[src/rtl/tug_pkg.sv]
// Shared definitions for the tug-of-war datapath: game states, LED patterns
// and the rope-position-to-LED mapping used by the referee and the cheer stage.
package tug_pkg;

   typedef enum logic [1:0] {
      PLAY  = 2'd0,
      LOCK  = 2'd1,
      WIN_R = 2'd2,
      WIN_L = 2'd3
   } tugState_e;

   localparam logic [6:0] SCORE_CENTER = 7'b0001000;
   localparam logic [6:0] SCORE_WIN_R  = 7'b0000111;
   localparam logic [6:0] SCORE_WIN_L  = 7'b1110000;
   localparam int         POS_MAX      = 3;

   // Rope position k lights bit (3-k); negative positions light toward the left end.
   function automatic logic [6:0] posToScore(input logic signed [2:0] pos);
      logic [6:0] pattern;
      case ($unsigned(pos))
         3'b001:  pattern = 7'b0000100;
         3'b010:  pattern = 7'b0000010;
         3'b011:  pattern = 7'b0000001;
         3'b111:  pattern = 7'b0010000;
         3'b110:  pattern = 7'b0100000;
         3'b101:  pattern = 7'b1000000;
         default: pattern = SCORE_CENTER;
      endcase
      return pattern;
   endfunction

   function automatic logic [6:0] stateToScore(input tugState_e state,
                                               input logic signed [2:0] pos);
      logic [6:0] pattern;
      case (state)
         WIN_R:   pattern = SCORE_WIN_R;
         WIN_L:   pattern = SCORE_WIN_L;
         default: pattern = posToScore(pos);
      endcase
      return pattern;
   endfunction

endpackage

[src/rtl/pb_edge.sv]
// Two-flop synchroniser for a raw push-button followed by a registered
// rising-edge detector; a held button yields exactly one press pulse.
module pb_edge (
   input  logic clk,
   input  logic rst,
   input  logic pb,
   output logic press
);

   logic sync1_q;
   logic sync2_q;
   logic prev_q;
   logic press_q;

   always_ff @(posedge clk or posedge rst) begin
      if (rst) begin
         sync1_q <= 1'b0;
         sync2_q <= 1'b0;
         prev_q  <= 1'b0;
         press_q <= 1'b0;
      end else begin
         sync1_q <= pb;
         sync2_q <= sync1_q;
         prev_q  <= sync2_q;
         press_q <= sync2_q & ~prev_q;
      end
   end

   assign press = press_q;

endmodule

[src/rtl/tug_referee.sv]
// Tug-of-war referee: turns synchronised button presses into rope moves,
// enforces the anti-mash lockout and detects the win at either end of the bar.
module tug_referee
   import tug_pkg::*;
#(
   parameter int LOCKOUT = 4,
   parameter int POS_MAX = 3
) (
   input  logic       clk,
   input  logic       rst,
   input  logic       pbl,
   input  logic       pbr,
   output logic [6:0] score,
   output logic       wingame,
   output logic       winner
);

   if (LOCKOUT < 0 || LOCKOUT > 15) begin : gBadLockout
      $error("tug_referee: LOCKOUT must be within 0..15");
   end
   if (POS_MAX != 3) begin : gBadPosMax
      $error("tug_referee: the 7-LED bar requires POS_MAX = 3");
   end

   localparam logic signed [2:0] PosHi   = 3'(POS_MAX);
   localparam logic signed [2:0] PosLo   = -3'(POS_MAX);
   localparam logic [3:0]        LockVal = 4'(LOCKOUT);

   logic pressL;
   logic pressR;

   pb_edge uEdgeL (.clk(clk), .rst(rst), .pb(pbl), .press(pressL));
   pb_edge uEdgeR (.clk(clk), .rst(rst), .pb(pbr), .press(pressR));

   tugState_e         state_q, state_d;
   logic signed [2:0] pos_q, pos_d;
   logic [3:0]        lockCnt_q, lockCnt_d;
   logic [6:0]        score_q, score_d;
   logic              wingame_q, wingame_d;
   logic              winner_q, winner_d;

   // Simultaneous presses cancel; win states only leave through reset.
   always_comb begin
      state_d   = state_q;
      pos_d     = pos_q;
      lockCnt_d = lockCnt_q;
      wingame_d = 1'b0;
      winner_d  = winner_q;
      case (state_q)
         PLAY: begin
            if (pressR && !pressL) begin
               if (pos_q == PosHi) begin
                  state_d   = WIN_R;
                  wingame_d = 1'b1;
                  winner_d  = 1'b1;
               end else begin
                  pos_d = pos_q + 3'sd1;
                  if (LOCKOUT != 0) begin
                     state_d   = LOCK;
                     lockCnt_d = LockVal;
                  end
               end
            end else if (pressL && !pressR) begin
               if (pos_q == PosLo) begin
                  state_d   = WIN_L;
                  wingame_d = 1'b1;
                  winner_d  = 1'b0;
               end else begin
                  pos_d = pos_q - 3'sd1;
                  if (LOCKOUT != 0) begin
                     state_d   = LOCK;
                     lockCnt_d = LockVal;
                  end
               end
            end
         end
         LOCK: begin
            if (lockCnt_q <= 4'd1) begin
               state_d   = PLAY;
               lockCnt_d = 4'd0;
            end else begin
               lockCnt_d = lockCnt_q - 4'd1;
            end
         end
         default: ;
      endcase
   end

   // The LED pattern trails the position/state by one registered cycle.
   always_comb begin
      score_d = stateToScore(state_q, pos_q);
   end

   always_ff @(posedge clk or posedge rst) begin
      if (rst) begin
         state_q   <= PLAY;
         pos_q     <= 3'sd0;
         lockCnt_q <= 4'd0;
         score_q   <= SCORE_CENTER;
         wingame_q <= 1'b0;
         winner_q  <= 1'b0;
      end else begin
         state_q   <= state_d;
         pos_q     <= pos_d;
         lockCnt_q <= lockCnt_d;
         score_q   <= score_d;
         wingame_q <= wingame_d;
         winner_q  <= winner_d;
      end
   end

   assign score   = score_q;
   assign wingame = wingame_q;
   assign winner  = winner_q;

endmodule

[config.mk]
export PLATFORM = ihp-sg13g2
export DESIGN_NAME = tug_referee
export DESIGN_NICKNAME = d
export VERILOG_FILES = /design/src/rtl/tug_pkg.sv /design/src/rtl/pb_edge.sv /design/src/rtl/tug_referee.sv
export SDC_FILE = /design/constraint.sdc
export NUM_CORES = 1
export LEC_CHECK = 0
export ABC_CLOCK_PERIOD_IN_PS = 1000
export BUFFER_PORTS_ARGS = -buffer_cell sg13g2_buf_4
export CAP_MARGIN = 20
export CORE_MARGIN = 24
export CORE_UTILIZATION = 35
export CTS_CLUSTER_DIAMETER = 60
export DETAILED_ROUTE_END_ITERATION = 6
export GPL_TIMING_DRIVEN = 0
export PLACE_DENSITY = 0.53
export SYNTH_ARGS = -nofsm -noshare
export SYNTH_HDL_FRONTEND = slang
export SYNTH_SLANG_ARGS = --single-unit
[constraint.sdc]
create_clock -name clk -period 1 [get_ports clk]
set_input_delay 0.05 -clock clk [delete_from_list [all_inputs] [get_ports clk]]
set_output_delay 0.05 -clock clk [all_outputs]
set_load 0.01 [all_outputs]
# --- Word-level counts from Yosys, hierarchy flattened ---
# Index checks and enable logic that the tools add are counted.
op_classes:
  n_addsub: 3
  order_cmp: 1
  eq_ne: 18
  mux: 27
  bitwise_logic: 4
  reduce_logical: 12
op_table:
  columns: ["cell", "n"]
  rows:
  - ["case mux 7 bit (6 select lines)", 1]
  - ["2-to-1 mux 4 bit", 5]
  - ["== test 3 bit, second input constant", 5]
  - ["case mux 7 bit (2 select lines)", 1]
  - ["2-to-1 mux 3 bit", 4]
  - ["AND reduction 4 bit", 3]
  - ["2-to-1 mux 2 bit", 5]
  - ["2-to-1 mux 1 bit", 9]
  - ["!= test 3 bit, second input constant", 3]
  - ["case mux 4 bit (2 select lines)", 1]
  - ["== test 3 x 2 -> 1 bit, second input constant", 2]
  - ["!= test 2 bit, second input constant", 3]
  - ["nonzero test 2 bit", 3]
  - ["== test 2 bit, second input constant", 2]
  - ["less-or-equal comparator 4 x 1 -> 1 bit, second input constant", 1]
  - ["case mux 2 bit (2 select lines)", 1]
  - ["subtractor 4 x 1 -> 4 bit, second input constant", 1]
  - ["adder 3 x 2 -> 3 bit, second input constant", 1]
  - ["== test 3 x 1 -> 1 bit, second input constant", 1]
  - ["AND reduction 3 bit", 1]
  - ["subtractor 3 x 2 -> 3 bit, second input constant", 1]
  - ["bitwise AND 1 bit", 2]
  - ["== test 2 x 1 -> 1 bit, second input constant", 1]
  - ["logical AND 1 bit", 2]
  - ["4 further kinds", 6]
totals:
  ff_bits: 26
  inputBits: 4
  out_inout_bits: 9
  wordCells: 79

# --- Depth between registers and ports, before layout ---
# Gate-level depths: netlist of run 1.
logic_depth:
  ltp_word: 5
  depth_mapped: 5

# --- Hierarchy ---
# A second synthesis of run 1 with hierarchy kept.
unflattened:
  hier_cells: 110
  hier_area_um2: 2084.7
modules_own_cells:
  columns: ["module", "instances", "cells_each", "area_per_inst_um2"]
  rows:
  - ["tug_referee", 1, 98, 1656.5]
  - ["pb_edge", 2, 6, 214.1]

# --- Least setup slack after synthesis of run 1 ---
# OpenSTA, ideal clock, no wires.
synth_path:
  kind: "flip-flop to flip-flop"
  from: "reg pos_q[0]"
  to: "reg pos_q[0]"
  arrival_time_ps: 713
  required_time_ps: 881
  setup_slack_ps: 168
  path_stages_with_launch: 6
  n_path_buf: 1
  path_cell_list: "dfrbpq_1 -> buf_8 -> nor2b_1 -> a221oi_1 -> nand2_1 -> a21o_1"
synth_via:
  elab_chain_cells: 4
  word_cells_on_any_way: 11
  classes_between: "add/sub (2); eq/ne (4); mux (4); reduce/logical (1)"
synth_lines:
  columns: ["item", "line_no", "rtl"]
  rows:
  - ["from (decl)", "tug_referee.sv:36", "logic signed [2:0] pos_q, pos_d;"]
  - ["from (signal assigned)", "tug_referee.sv:104", "pos_q <= pos_d;"]
  - ["subtractor 3 x 2 -> 3 bit", "tug_referee.sv:69", "pos_d = pos_q - 3'sd1;"]
  - ["2-to-1 mux 3 bit", "tug_referee.sv:64", "if (pos_q == PosLo) begin"]
  - ["2-to-1 mux 3 bit", "tug_referee.sv:63", "end else if (pressL && !pressR) begin"]
  - ["2-to-1 mux 3 bit", "tug_referee.sv:51", "if (pressR && !pressL) begin"]
# Several ways; a longest one is shown, not always the timed one. The select of a mux whose other input is x is not followed.
# A chain may end at the register's enable or synchronous reset.

# --- Worst setup path in the final report of run 1 ---
layout_path:
  from: "reg pos_q[1]"
  to: "reg lockCnt_q[1]"
layout_via:
  elab_chain_cells: 3
  word_cells_on_any_way: 5
  classes_between: "eq/ne (4); reduce/logical (1)"
layout_lines:
  columns: ["item", "line_no", "rtl"]
  rows:
  - ["== test 3 bit (on tied branches)", "tug_referee.sv:52, tug_referee.sv:64", null]
  - ["!= test 3 bit (no source line)", null, null]
  - ["AND reduction 4 bit (no source line) (*)", null, null]
  - ["to (signal assigned)", "tug_referee.sv:105", "lockCnt_q <= lockCnt_d;"]
  - ["to (decl)", "tug_referee.sv:37", "logic [3:0] lockCnt_q, lockCnt_d;"]
# Every way passes the cells marked *; elsewhere a longest branch is shown, timed or not.

==> results by group, run 1 <==
Layout
  • Antenna cells: 0
  • Util after Layout: 45.0%
  • Syn-to-layout area delta: 20.5%
  • Share of layout cells above drive strength 1: 19.6%
  • FF/Latch Area: 0.00128 mm^2
  • Nets: 142
  • Fillers: 335
  • Area of the multi-input gates: 702 um^2

Min path
  • Cell depth of the worst hold path: 0
  • Min-Delay Path Class: register to register
  • Hold endpoint: uEdgeL.sync2_q
  • Hold Path Origin: uEdgeL.sync1_q

Timing
  • Clock skew: 5.24 ps
  • Fin Setup TNS: 0 ps
  • RSZ-0062 raised after global routing: yes
  • Slew @ Worst Pin: 232 ps
  • Hold Vio Cnt, Final: 0
  • Pins over their fanout limit: 0
  • Achievable frequency: 1080 MHz
  • Slew headroom: 90.8%
  • Final min period: 925 ps
  • Max-slew violation count: 0
  • Final worst path period share: 92.5%
  • Endpoints failing setup: 0

Yosys
  • Synth Cell Area: 0.00203 mm^2
  • Library cells used by synthesis: 23
  • Cells after Synth: 107
  • Sequential cell area fraction in the yosys report: 62.6%
  • Syn Nets: 111
  • Mapped Avg Cell Area: 19.0 um^2
  • Ys Warns: 1
  • #FFs+latches synth: 26
  • Primary FF master, synth: dfrbpq_1

Job
  • Max-cap violations: 0

Clocking
  • CTS buffer count: 5
  • Worst-Skew Late Latency: 190 ps
  • CTS tree: done
  • Root Buffer: buf_4
  • Clock Sinks: 26
  • H-tree depth: 2
  • Max Buffers Root-to-Sink: 2
  • Clock-pin slew on the worst setup and hold paths: 50 ps

Critical path
  • R2R setup slack: 80 ps
  • FF-to-FF path depth: 4
  • Crit-path max cell delay: 210 ps
  • Arrival @ worst endpoint: 1000 ps
  • Crit-path max FO: 4
  • RR Startpoint: pos_q[1]
  • CP Capture Type: register
  • CP Launch Type: register
  • Worst R2R End: lockCnt_q[1]
  • Kind of critical path: register to register
  • Slowest CP cell: dfrbpq_1
  • Critical path cell sequence: nor2b_1 > a221oi_1 > o21ai_1 > a21o_1
  • Worst EP required: 1080 ps

Placed design
  • DP Wirelength: 2270 um
  • Port Buffer Count: 12
  • Routability cong.: 0.498

Die
  • Die H: 124 um
  • TAP cells: 0
  • DIE AREA: 0.0154 mm^2
  • Die width: 124 um
  • Core Area: 0.00545 mm^2
  • Initial Utilization: 37.3%
  • IO Pins: 13
  • Std-Cell Rows: 19

Power and ir drop
  • Overall Power: 3.25 mW
  • PD cells: 1330 mW/mm^2
  • Leakage power: 200 nW
  • VDD IR max: 7980 uV

Route
  • DR top layer: Metal4
  • Remaining DRCs: 0
  • DR pass1 iterations: 4
  • ANT nets after route: 0
  • DR WL/cell: 22.4 um
  • DR WL Metal3: 1380 um
  • Metal2 wire length: 1660 um
  • Drt total wl: 3100 um
  • Via density per instance: 6.06
  • Vias: 836
  • WL Metal4: 67 um
  • DR iter-0 viols: 69

GRT
  • Total grt overflow: 0
  • First-pass GRT wire length: 5040 um
  • Largest net degree at the start of global routing: 9
  • Vias in the first global route: 839
  • Total track usage: 2.91%
  • Initial antenna violation count: 0

Status
  • Outcome: finished clean
-- worst max-delay path: cells and delay by family, from the launching register on --
kind / cells / cell delay, ps
DFF: 1 / 210
and+or+nand+nor: 1 / 170
AOI/OAI and AO/OA: 3 / 430
-- cell usage after synthesis, types with 3 or more instances --
| library cell | instances | share of area, % |
|---|---|---|
| a21o_1 | 3 | 1.9 |
| a21oi_1 | 4 | 1.8 |
| dfrbpq_1 | 26 | 63 |
| inv_1 | 6 | 1.6 |
| nand2_1 | 9 | 3.2 |
| nand2b_1 | 6 | 2.7 |
| nor2_1 | 3 | 1.1 |
| nor2b_1 | 9 | 4.0 |
| nor3_1 | 7 | 3.1 |
| o21ai_1 | 17 | 7.6 |
| or2_1 | 3 | 1.3 |
-- registers in the layout, summed over array words and instances (netlist names), 2 cells and up --
| name | cells |
|---|---|
| pos_q | 3 |
| score | 7 |
| lockCnt_q | 4 |
| state_q | 2 |
-- cell type report --
class,count,area share [%]
sequential,26,52.1
multi-input combinational,72,28.6
timing repair buffer,25,13.6
clock buffer,5,2.96
inverter,6,1.33
buffer,2,0.888
clock inverter,2,0.444
-- metrics by stage --
step,setup WS [ps],area [um^2],std cells,hold slack [ps]
CTS,8.09,2420,138,201
global placement,46.1,2210,119,143
detailed placement,-78.6,2270,127,142
global route,-22.0,2450,138,207
floorplan,168,2030,107,82.2
finish,75.0,2450,138,199
-- worst max-delay path by stage --
stage                         from      endpoint  slack, ps  depth (start not counted)
after floorplan           pos_q[0]      pos_q[0]        170                          5
after global placement    pos_q[2]      pos_q[0]         50                          4
after detailed placement  pos_q[0]      pos_q[0]        -80                          6
after CTS                 pos_q[0]      pos_q[0]          8                          6
after global routing      pos_q[0]  lockCnt_q[2]        -20                          6
final                     pos_q[1]  lockCnt_q[1]         80                          4
-- metal layers --
metal   vias up  global-route usage [%]
Metal1      447                       -
Metal2      377                    7.21
Metal3       12                    4.71
Metal4        0                       0
Metal5        -                       0
-- cell families (layout without fill, tap and decap cells) --
| kind of cell | Yosys count | count (layout) | share of synthesized area, % |
|---|---|---|---|
| AND/OR/NAND/NOR | 42 | 42 | 18.0 |
| AO/OA/AOI/OAI | 27 | 27 | 13.0 |
| flip-flops | 26 | 26 | 62.6 |
| buffers and inverters | 9 | 40 | 3.84 |
| multiplexers | 2 | 2 | 1.78 |
| XOR/XNOR | 1 | 1 | 0.714 |
-- report_power, final --
group | switching [mW] | internal [mW]
registers | 0.129 | 1.78
clock network | 0.214 | 0.191
logic | 0.443 | 0.491
-- timing repair --
| item | CTS | global route |
|---|---|---|
| pin swaps | 4 | 2 |
| setup endpoints to repair | 7 | 7 |
| gates resized for setup | 6 | 7 |
| cloned | 0 | 0 |
| setup buffers | 2 | 1 |
| endpoints found under the hold margin | 2 | 0 |
| hold buffers | 2 | 0 |
-- cells in the final DEF (no fill, tap or decap) --
master,count
nor2_1,2
inv_1,8
and3_1,1
buf_2,1
nand3_1,1
buf_4,19
nor3_2,1
nor2_2,1
a21oi_2,1
nand4_1,1
a221oi_1,1
a21o_1,3
dlygate4sd3_1,2
dfrbpq_1,24
nor4_1,1
nor3_1,6
or2_1,3
nand2_2,1
a21oi_1,3
buf_1,9
a22oi_1,2
o21ai_1,17
nand2b_1,6
xnor2_1,1
nor2b_1,9
dfrbpq_2,2
nand2_1,8
buf_16,1
and2_1,1
mux2_1,2
No activity file was read; power rests on OpenSTA's default activity.
==> run 2, diff against run 1 <==
--- a/config.mk
+++ b/config.mk
@@ -5,7 +5,7 @@
 export SDC_FILE = /design/constraint.sdc
 export NUM_CORES = 1
 export LEC_CHECK = 0
-export ABC_CLOCK_PERIOD_IN_PS = 1000
+export ABC_CLOCK_PERIOD_IN_PS = 1170
 export BUFFER_PORTS_ARGS = -buffer_cell sg13g2_buf_4
 export CAP_MARGIN = 20
 export CORE_MARGIN = 24
==> constraint.sdc (replaced) <==
create_clock -name clk -period 1.17 [get_ports clk]
set_input_delay 0.0585 -clock clk [delete_from_list [all_inputs] [get_ports clk]]
set_output_delay 0.0585 -clock clk [all_outputs]
set_load 0.01 [all_outputs]
==> run 2 against run 1 <==
  * Hold slack hardly changed
  * Clock power is 15% lower
  * Routed wire length down 1.3%
  * Sequential cell count did not move
  * Register-to-register slack gained 20 ps
  * Core utilization is 1.1 points lower
  * Largest power group unchanged
  * Count of clock-buffer cells in the layout unchanged
==> results by group, run 2 (synthesized netlist as in run 1, its figures left out) <==
Critical path
  • CP Launch Type: register
  • Crit-path max FO: 8
  • Slowest CP cell: dfrbpq_1
  • Worst EP required: 1250 ps
  • FF-to-FF path depth: 6
  • Kind of critical path: register to register
  • CP Capture Type: register
  • Critical path cell sequence: buf_8 > buf_1 > and2_1 > a221oi_1 > nand2_1 > a21o_1
  • RR Startpoint: pos_q[0]
  • Crit-path max cell delay: 190 ps
  • Arrival @ worst endpoint: 1160 ps
  • Crit path from: pos_q[0]

Die
  • Die width: 124 um
  • IO Pins: 13
  • Die H: 124 um
  • TAP cells: 0
  • DIE AREA: 0.0154 mm^2
  • Std-Cell Rows: 19
  • Core Area: 0.00545 mm^2
  • Initial Utilization: 37.3%

Placed design
  • Port Buffer Count: 12
  • Pre-CTS WS: 91.4 ps
  • Routability cong.: 0.498
  • Placed inst area: 0.00227 mm^2
  • DP Wirelength: 2270 um

GRT
  • Busiest grt layer: Metal2
  • Largest net degree at the start of global routing: 9
  • Total grt overflow: 0
  • First-pass GRT wire length: 4980 um
  • Initial antenna violation count: 0
  • GRT Metal4 Usage: 0%
  • Total track usage: 2.88%
  • Vias in the first global route: 825
  • Global routing usage on Metal3: 4.71%
  • GR Layer Usage Metal2: 7.06%

Timing
  • Hold Vio Cnt, Final: 0
  • Clock skew: 4.82 ps
  • Pins over their fanout limit: 0
  • Endpoints failing setup: 0
  • Fin Setup TNS: 0 ps
  • Max-slew violation count: 0
  • RSZ-0062 raised after global routing: no
  • Slew @ Worst Pin: 231 ps
  • Final worst path period share: 92.1%
  • Slew headroom: 90.8%
  • Final min period: 1080 ps
  • PnR worst setup slack: 92.9 ps
  • Achievable frequency: 928 MHz

Layout
  • Leading cell type in the layout, fill and taps excluded: dfrbpq_1
  • Most frequent cells in the layout: 26 x dfrbpq_1, 18 x buf_4, 17 x o21ai_1
  • Nets: 141
  • Final instance area: 0.00239 mm^2
  • Share of layout cells above drive strength 1: 13.9%
  • Syn-to-layout area delta: 17.5%
  • Max reg flops: 7
  • Antenna cells: 0

Route
  • DR WL/cell: 22.3 um
  • Via density per instance: 6.15
  • Remaining DRCs: 0
  • DR pass1 iterations: 4
  • Drt total wl: 3060 um
  • Vias: 842
  • ANT nets after route: 0
  • DR iter-0 viols: 56

Clocking
  • Root Buffer: buf_4
  • Clock-pin slew on the worst setup and hold paths: 50 ps
  • Max Buffers Root-to-Sink: 2
  • H-tree depth: 2
  • Clock Sinks: 26
  • CTS buffer count: 5
  • CTS tree: done
  • Worst-Skew Late Latency: 190 ps
  • Post-cts resize count: 0

Job
  • Max-cap violations: 0

Min path
  • Min-Delay Path Class: register to register
  • Hold Path Origin: uEdgeL.sync1_q
  • Cell depth of the worst hold path: 0

Status
  • Outcome: finished clean

Power and ir drop
  • PD cells: 1130 mW/mm^2
  • Overall Power: 2.69 mW
  • VDD IR max: 7660 uV
  • Leakage power: 202 nW
==> run 2: cell count changes in the layout (fill, tap and decap cells not counted), sizes merged <==
cell | before | now
buf | 30 | 29
==> run 2: final timing paths <==
path / end / slack [ps]
min reg2reg: uEdgeL.sync2_q / 200
max in group asynchronous: winner / 710
max reg2reg: pos_q[0] / 90
min: uEdgeL.sync2_q / 200
min in group asynchronous: pos_q[0] / 320
max: pos_q[0] / 90
==> run 2: cell type report <==
| class | count | area [um^2] |
|---|---|---|
| Sequential cell | 26 | 1270 |
| Fill cell | 338 | 3060 |
| Clock buffer | 5 | 72.6 |
| Inverter | 6 | 32.7 |
| Buffer | 3 | 45.4 |
| Multi-Input combinational cell | 72 | 682 |
| Clock inverter | 2 | 10.9 |
| Timing Repair Buffer | 23 | 272 |
==> run 2: per-layer routing <==
metal / routed length [um] / vias up
Metal1: - / 448
Metal2: 1600 / 373
Metal3: 1370 / 21
Metal4: 89 / 0
Metal5: 0 / -
==> run 2: worst max-delay path: cells and delay by family, from the launching register on <==
kind,cells,cell delay (ps)
AOI/OAI and AO/OA,2,330
and+or+nand+nor,2,250
buffers and inverters,2,210
DFF,1,190
==> run 2: report_power, final <==
| part | internal (mW) | total, mW | switching [mW] |
|---|---|---|---|
| logic | 0.362 | 0.724 | 0.362 |
| registers | 1.52 | 1.62 | 0.101 |
| clock network | 0.163 | 0.345 | 0.182 |
| total | 2.04 | 2.69 | 0.645 |
==> run 2: metrics by stage <==
step / cells / util, % / hold slack, ps
floorplan: 107 / - / 90.7
global placement: 119 / 40.5 / 151
detailed placement: 127 / 41.6 / 150
CTS: 136 / 43.7 / 201
global route: 137 / 43.9 / 207
finish: 137 / 43.9 / 199
==> run 2: what timing repair did <==
action / 4_1_cts / 5_1_grt
setup buffers: 0 / 1
endpoints found under the hold margin: 2 / 0
endpoints found under the setup margin: 0 / 1
hold buffers: 2 / 0
==> run 3, diff against run 2 <==
--- a/config.mk
+++ b/config.mk
@@ -8,12 +8,12 @@
 export ABC_CLOCK_PERIOD_IN_PS = 1170
 export BUFFER_PORTS_ARGS = -buffer_cell sg13g2_buf_4
 export CAP_MARGIN = 20
-export CORE_MARGIN = 24
-export CORE_UTILIZATION = 35
+export CORE_AREA = 24 24 87 90
 export CTS_CLUSTER_DIAMETER = 60
 export DETAILED_ROUTE_END_ITERATION = 6
+export DIE_AREA = 0 0 111 114
 export GPL_TIMING_DRIVEN = 0
-export PLACE_DENSITY = 0.53
+export PLACE_DENSITY = 0.74
 export SYNTH_ARGS = -nofsm -noshare
 export SYNTH_HDL_FRONTEND = slang
 export SYNTH_SLANG_ARGS = --single-unit
==> run 3 against run 2 <==
  * Critical path depth stayed put
  * Die area is 18% lower
  * Hold slack gained 6.8 ps
  * Sequential power about the same
  * Count of clock-buffer cells in the layout unchanged
  * Largest power group unchanged
==> results by group, run 3 (synthesized netlist as in run 1, its figures left out) <==
Timing
  • Slew @ Worst Pin: 228 ps
  • PnR worst setup slack: 53.5 ps
  • Hold Vio Cnt, Final: 0
  • Pins over their fanout limit: 0
  • Max-slew violation count: 0
  • Achievable frequency: 896 MHz
  • Clock skew: 8.04 ps
  • Slew headroom: 90.9%
  • RSZ-0062 raised after global routing: no
  • Final min period: 1120 ps
  • Fin Setup TNS: 0 ps
  • Endpoints failing setup: 0
  • Final worst path period share: 95.4%

Critical path
  • Arrival @ worst endpoint: 1210 ps
  • Slowest CP cell: dfrbpq_1
  • Kind of critical path: register to register
  • Crit-path max cell delay: 210 ps
  • Crit-path max FO: 8
  • CP Launch Type: register
  • FF-to-FF path depth: 6
  • CP Capture Type: register
  • Critical path cell sequence: buf_8 > buf_1 > nor2b_1 > a221oi_1 > o21ai_1 > a21o_1
  • R2R setup slack: 50 ps
  • Worst R2R End: lockCnt_q[0]
  • Worst EP required: 1260 ps
  • RR Startpoint: pos_q[0]

Power and ir drop
  • Leakage power: 105 nW
  • VDD IR max: 4830 uV
  • PD cells: 1100 mW/mm^2

Clocking
  • CTS tree: done
  • Root Buffer: buf_2
  • Setup Buffers After CTS: 0
  • Post-cts resize count: 0
  • CTS buffer count: 5
  • Clock Sinks: 26
  • Max Buffers Root-to-Sink: 2
  • H-tree depth: 2
  • Worst-Skew Late Latency: 200 ps
  • Clock-pin slew on the worst setup and hold paths: 70 ps

GRT
  • Largest net degree at the start of global routing: 9
  • Total track usage: 3.57%
  • Initial antenna violation count: 0
  • Vias in the first global route: 831
  • Total grt overflow: 0
  • First-pass GRT wire length: 4870 um

Min path
  • Hold Path Origin: uEdgeL.sync1_q
  • Hold endpoint: uEdgeL.sync2_q
  • Min-Delay Path Class: register to register
  • Cell depth of the worst hold path: 0

Placed design
  • Port Buffer Count: 12
  • Pre-CTS WS: 108 ps
  • DP Wirelength: 2300 um
  • Routability cong.: 0.490

Route
  • ANT nets after route: 0
  • Via density per instance: 6.26
  • Remaining DRCs: 0
  • Vias: 852
  • DR WL/cell: 21.3 um
  • DR iter-0 viols: 66
  • Drt total wl: 2900 um
  • DR pass1 iterations: 4

Die
  • Initial Utilization: 53.5%
  • IO Pins: 13
  • Die width: 111 um
  • Std-Cell Rows: 16
  • DIE AREA: 0.0127 mm^2
  • TAP cells: 0
  • Core Area: 0.00380 mm^2
  • Die H: 114 um

Layout
  • Share of layout cells above drive strength 1: 14.0%
  • Area of the multi-input gates: 682 um^2
  • Syn-to-layout area delta: 15.8%
  • Antenna cells: 0
  • Most frequent cells in the layout: 26 x dfrbpq_1, 17 x o21ai_1, 13 x buf_4
  • FF/Latch Area: 0.00127 mm^2
  • Nets: 140
  • Fillers: 186
  • Max reg flops: 7
  • Leading cell type in the layout, fill and taps excluded: dfrbpq_1

Status
  • Outcome: finished clean

Job
  • Max-cap violations: 0
==> run 3: cell types whose count changed in the layout (fill, tap and decap cells not counted) <==
cell,change
buf_1,-1
buf_4,-5
buf_2,+5
==> run 3: worst max-delay path, delay by kind of cell (launching register included) <==
kind	cells	cell delay (ps)
AOI/OAI and AO/OA	3	440
DFF	1	210
and+or+nand+nor	1	140
buffers and inverters	2	220
==> run 3: metal layers <==
metal / GRT usage, % / share of wire [%] / wire, um
Metal5: 0 / 0 / 0
Metal3: 5.23 / 42 / 1230
Metal4: 0 / 4.2 / 121
Metal2: 9.68 / 54 / 1550
==> run 3: how the worst max path moves through the flow <==
| stage | from | end | slack, ps | cells past startpoint |
|---|---|---|---|---|
| 2_1_floorplan | pos_q[0] | pos_q[0] | 340 | 5 |
| 3_3_place_gp | rst | score[3] | 260 | 2 |
| 3_5_place_dp | pos_q[0] | pos_q[0] | 110 | 6 |
| 4_1_cts | state_q[1] | pos_q[2] | 80 | 6 |
| 5_1_grt | state_q[1] | pos_q[2] | 0.4 | 6 |
| 6_report | pos_q[0] | lockCnt_q[0] | 50 | 6 |
==> run 3: area by class of cell <==
| cell class | instances | share of cell area, % |
|---|---|---|
| Inverter | 6 | 1.39 |
| Sequential cell | 26 | 54.1 |
| Timing Repair Buffer | 22 | 11.2 |
| Multi-Input combinational cell | 72 | 29.0 |
| Buffer | 3 | 1.93 |
| Clock buffer | 5 | 1.93 |
| Clock inverter | 2 | 0.462 |
==> run 3: repair_timing <==
| item | 4_1_cts | 5_1_grt |
|---|---|---|
| hold buffers | 2 | 0 |
| setup endpoints to repair | 0 | 3 |
| hold endpoints to repair | 2 | 0 |
==> run 3: metrics by stage <==
step	util [%]	power, mW	instances	hold slack, ps	area (um^2)
2_1_floorplan	-	2.08	107	90.7	2030
5_1_grt	61.9	2.74	136	216	2360
6_report	61.9	2.60	136	206	2360
3_5_place_dp	59.6	2.36	127	151	2270
4_1_cts	61.9	2.61	136	210	2360
3_3_place_gp	58.1	2.31	119	151	2210
==> run 3: power by group <==
part	switching (mW)	internal, mW
Combinational	0.374	0.360
Sequential	0.0997	1.51
Clock	0.163	0.0908
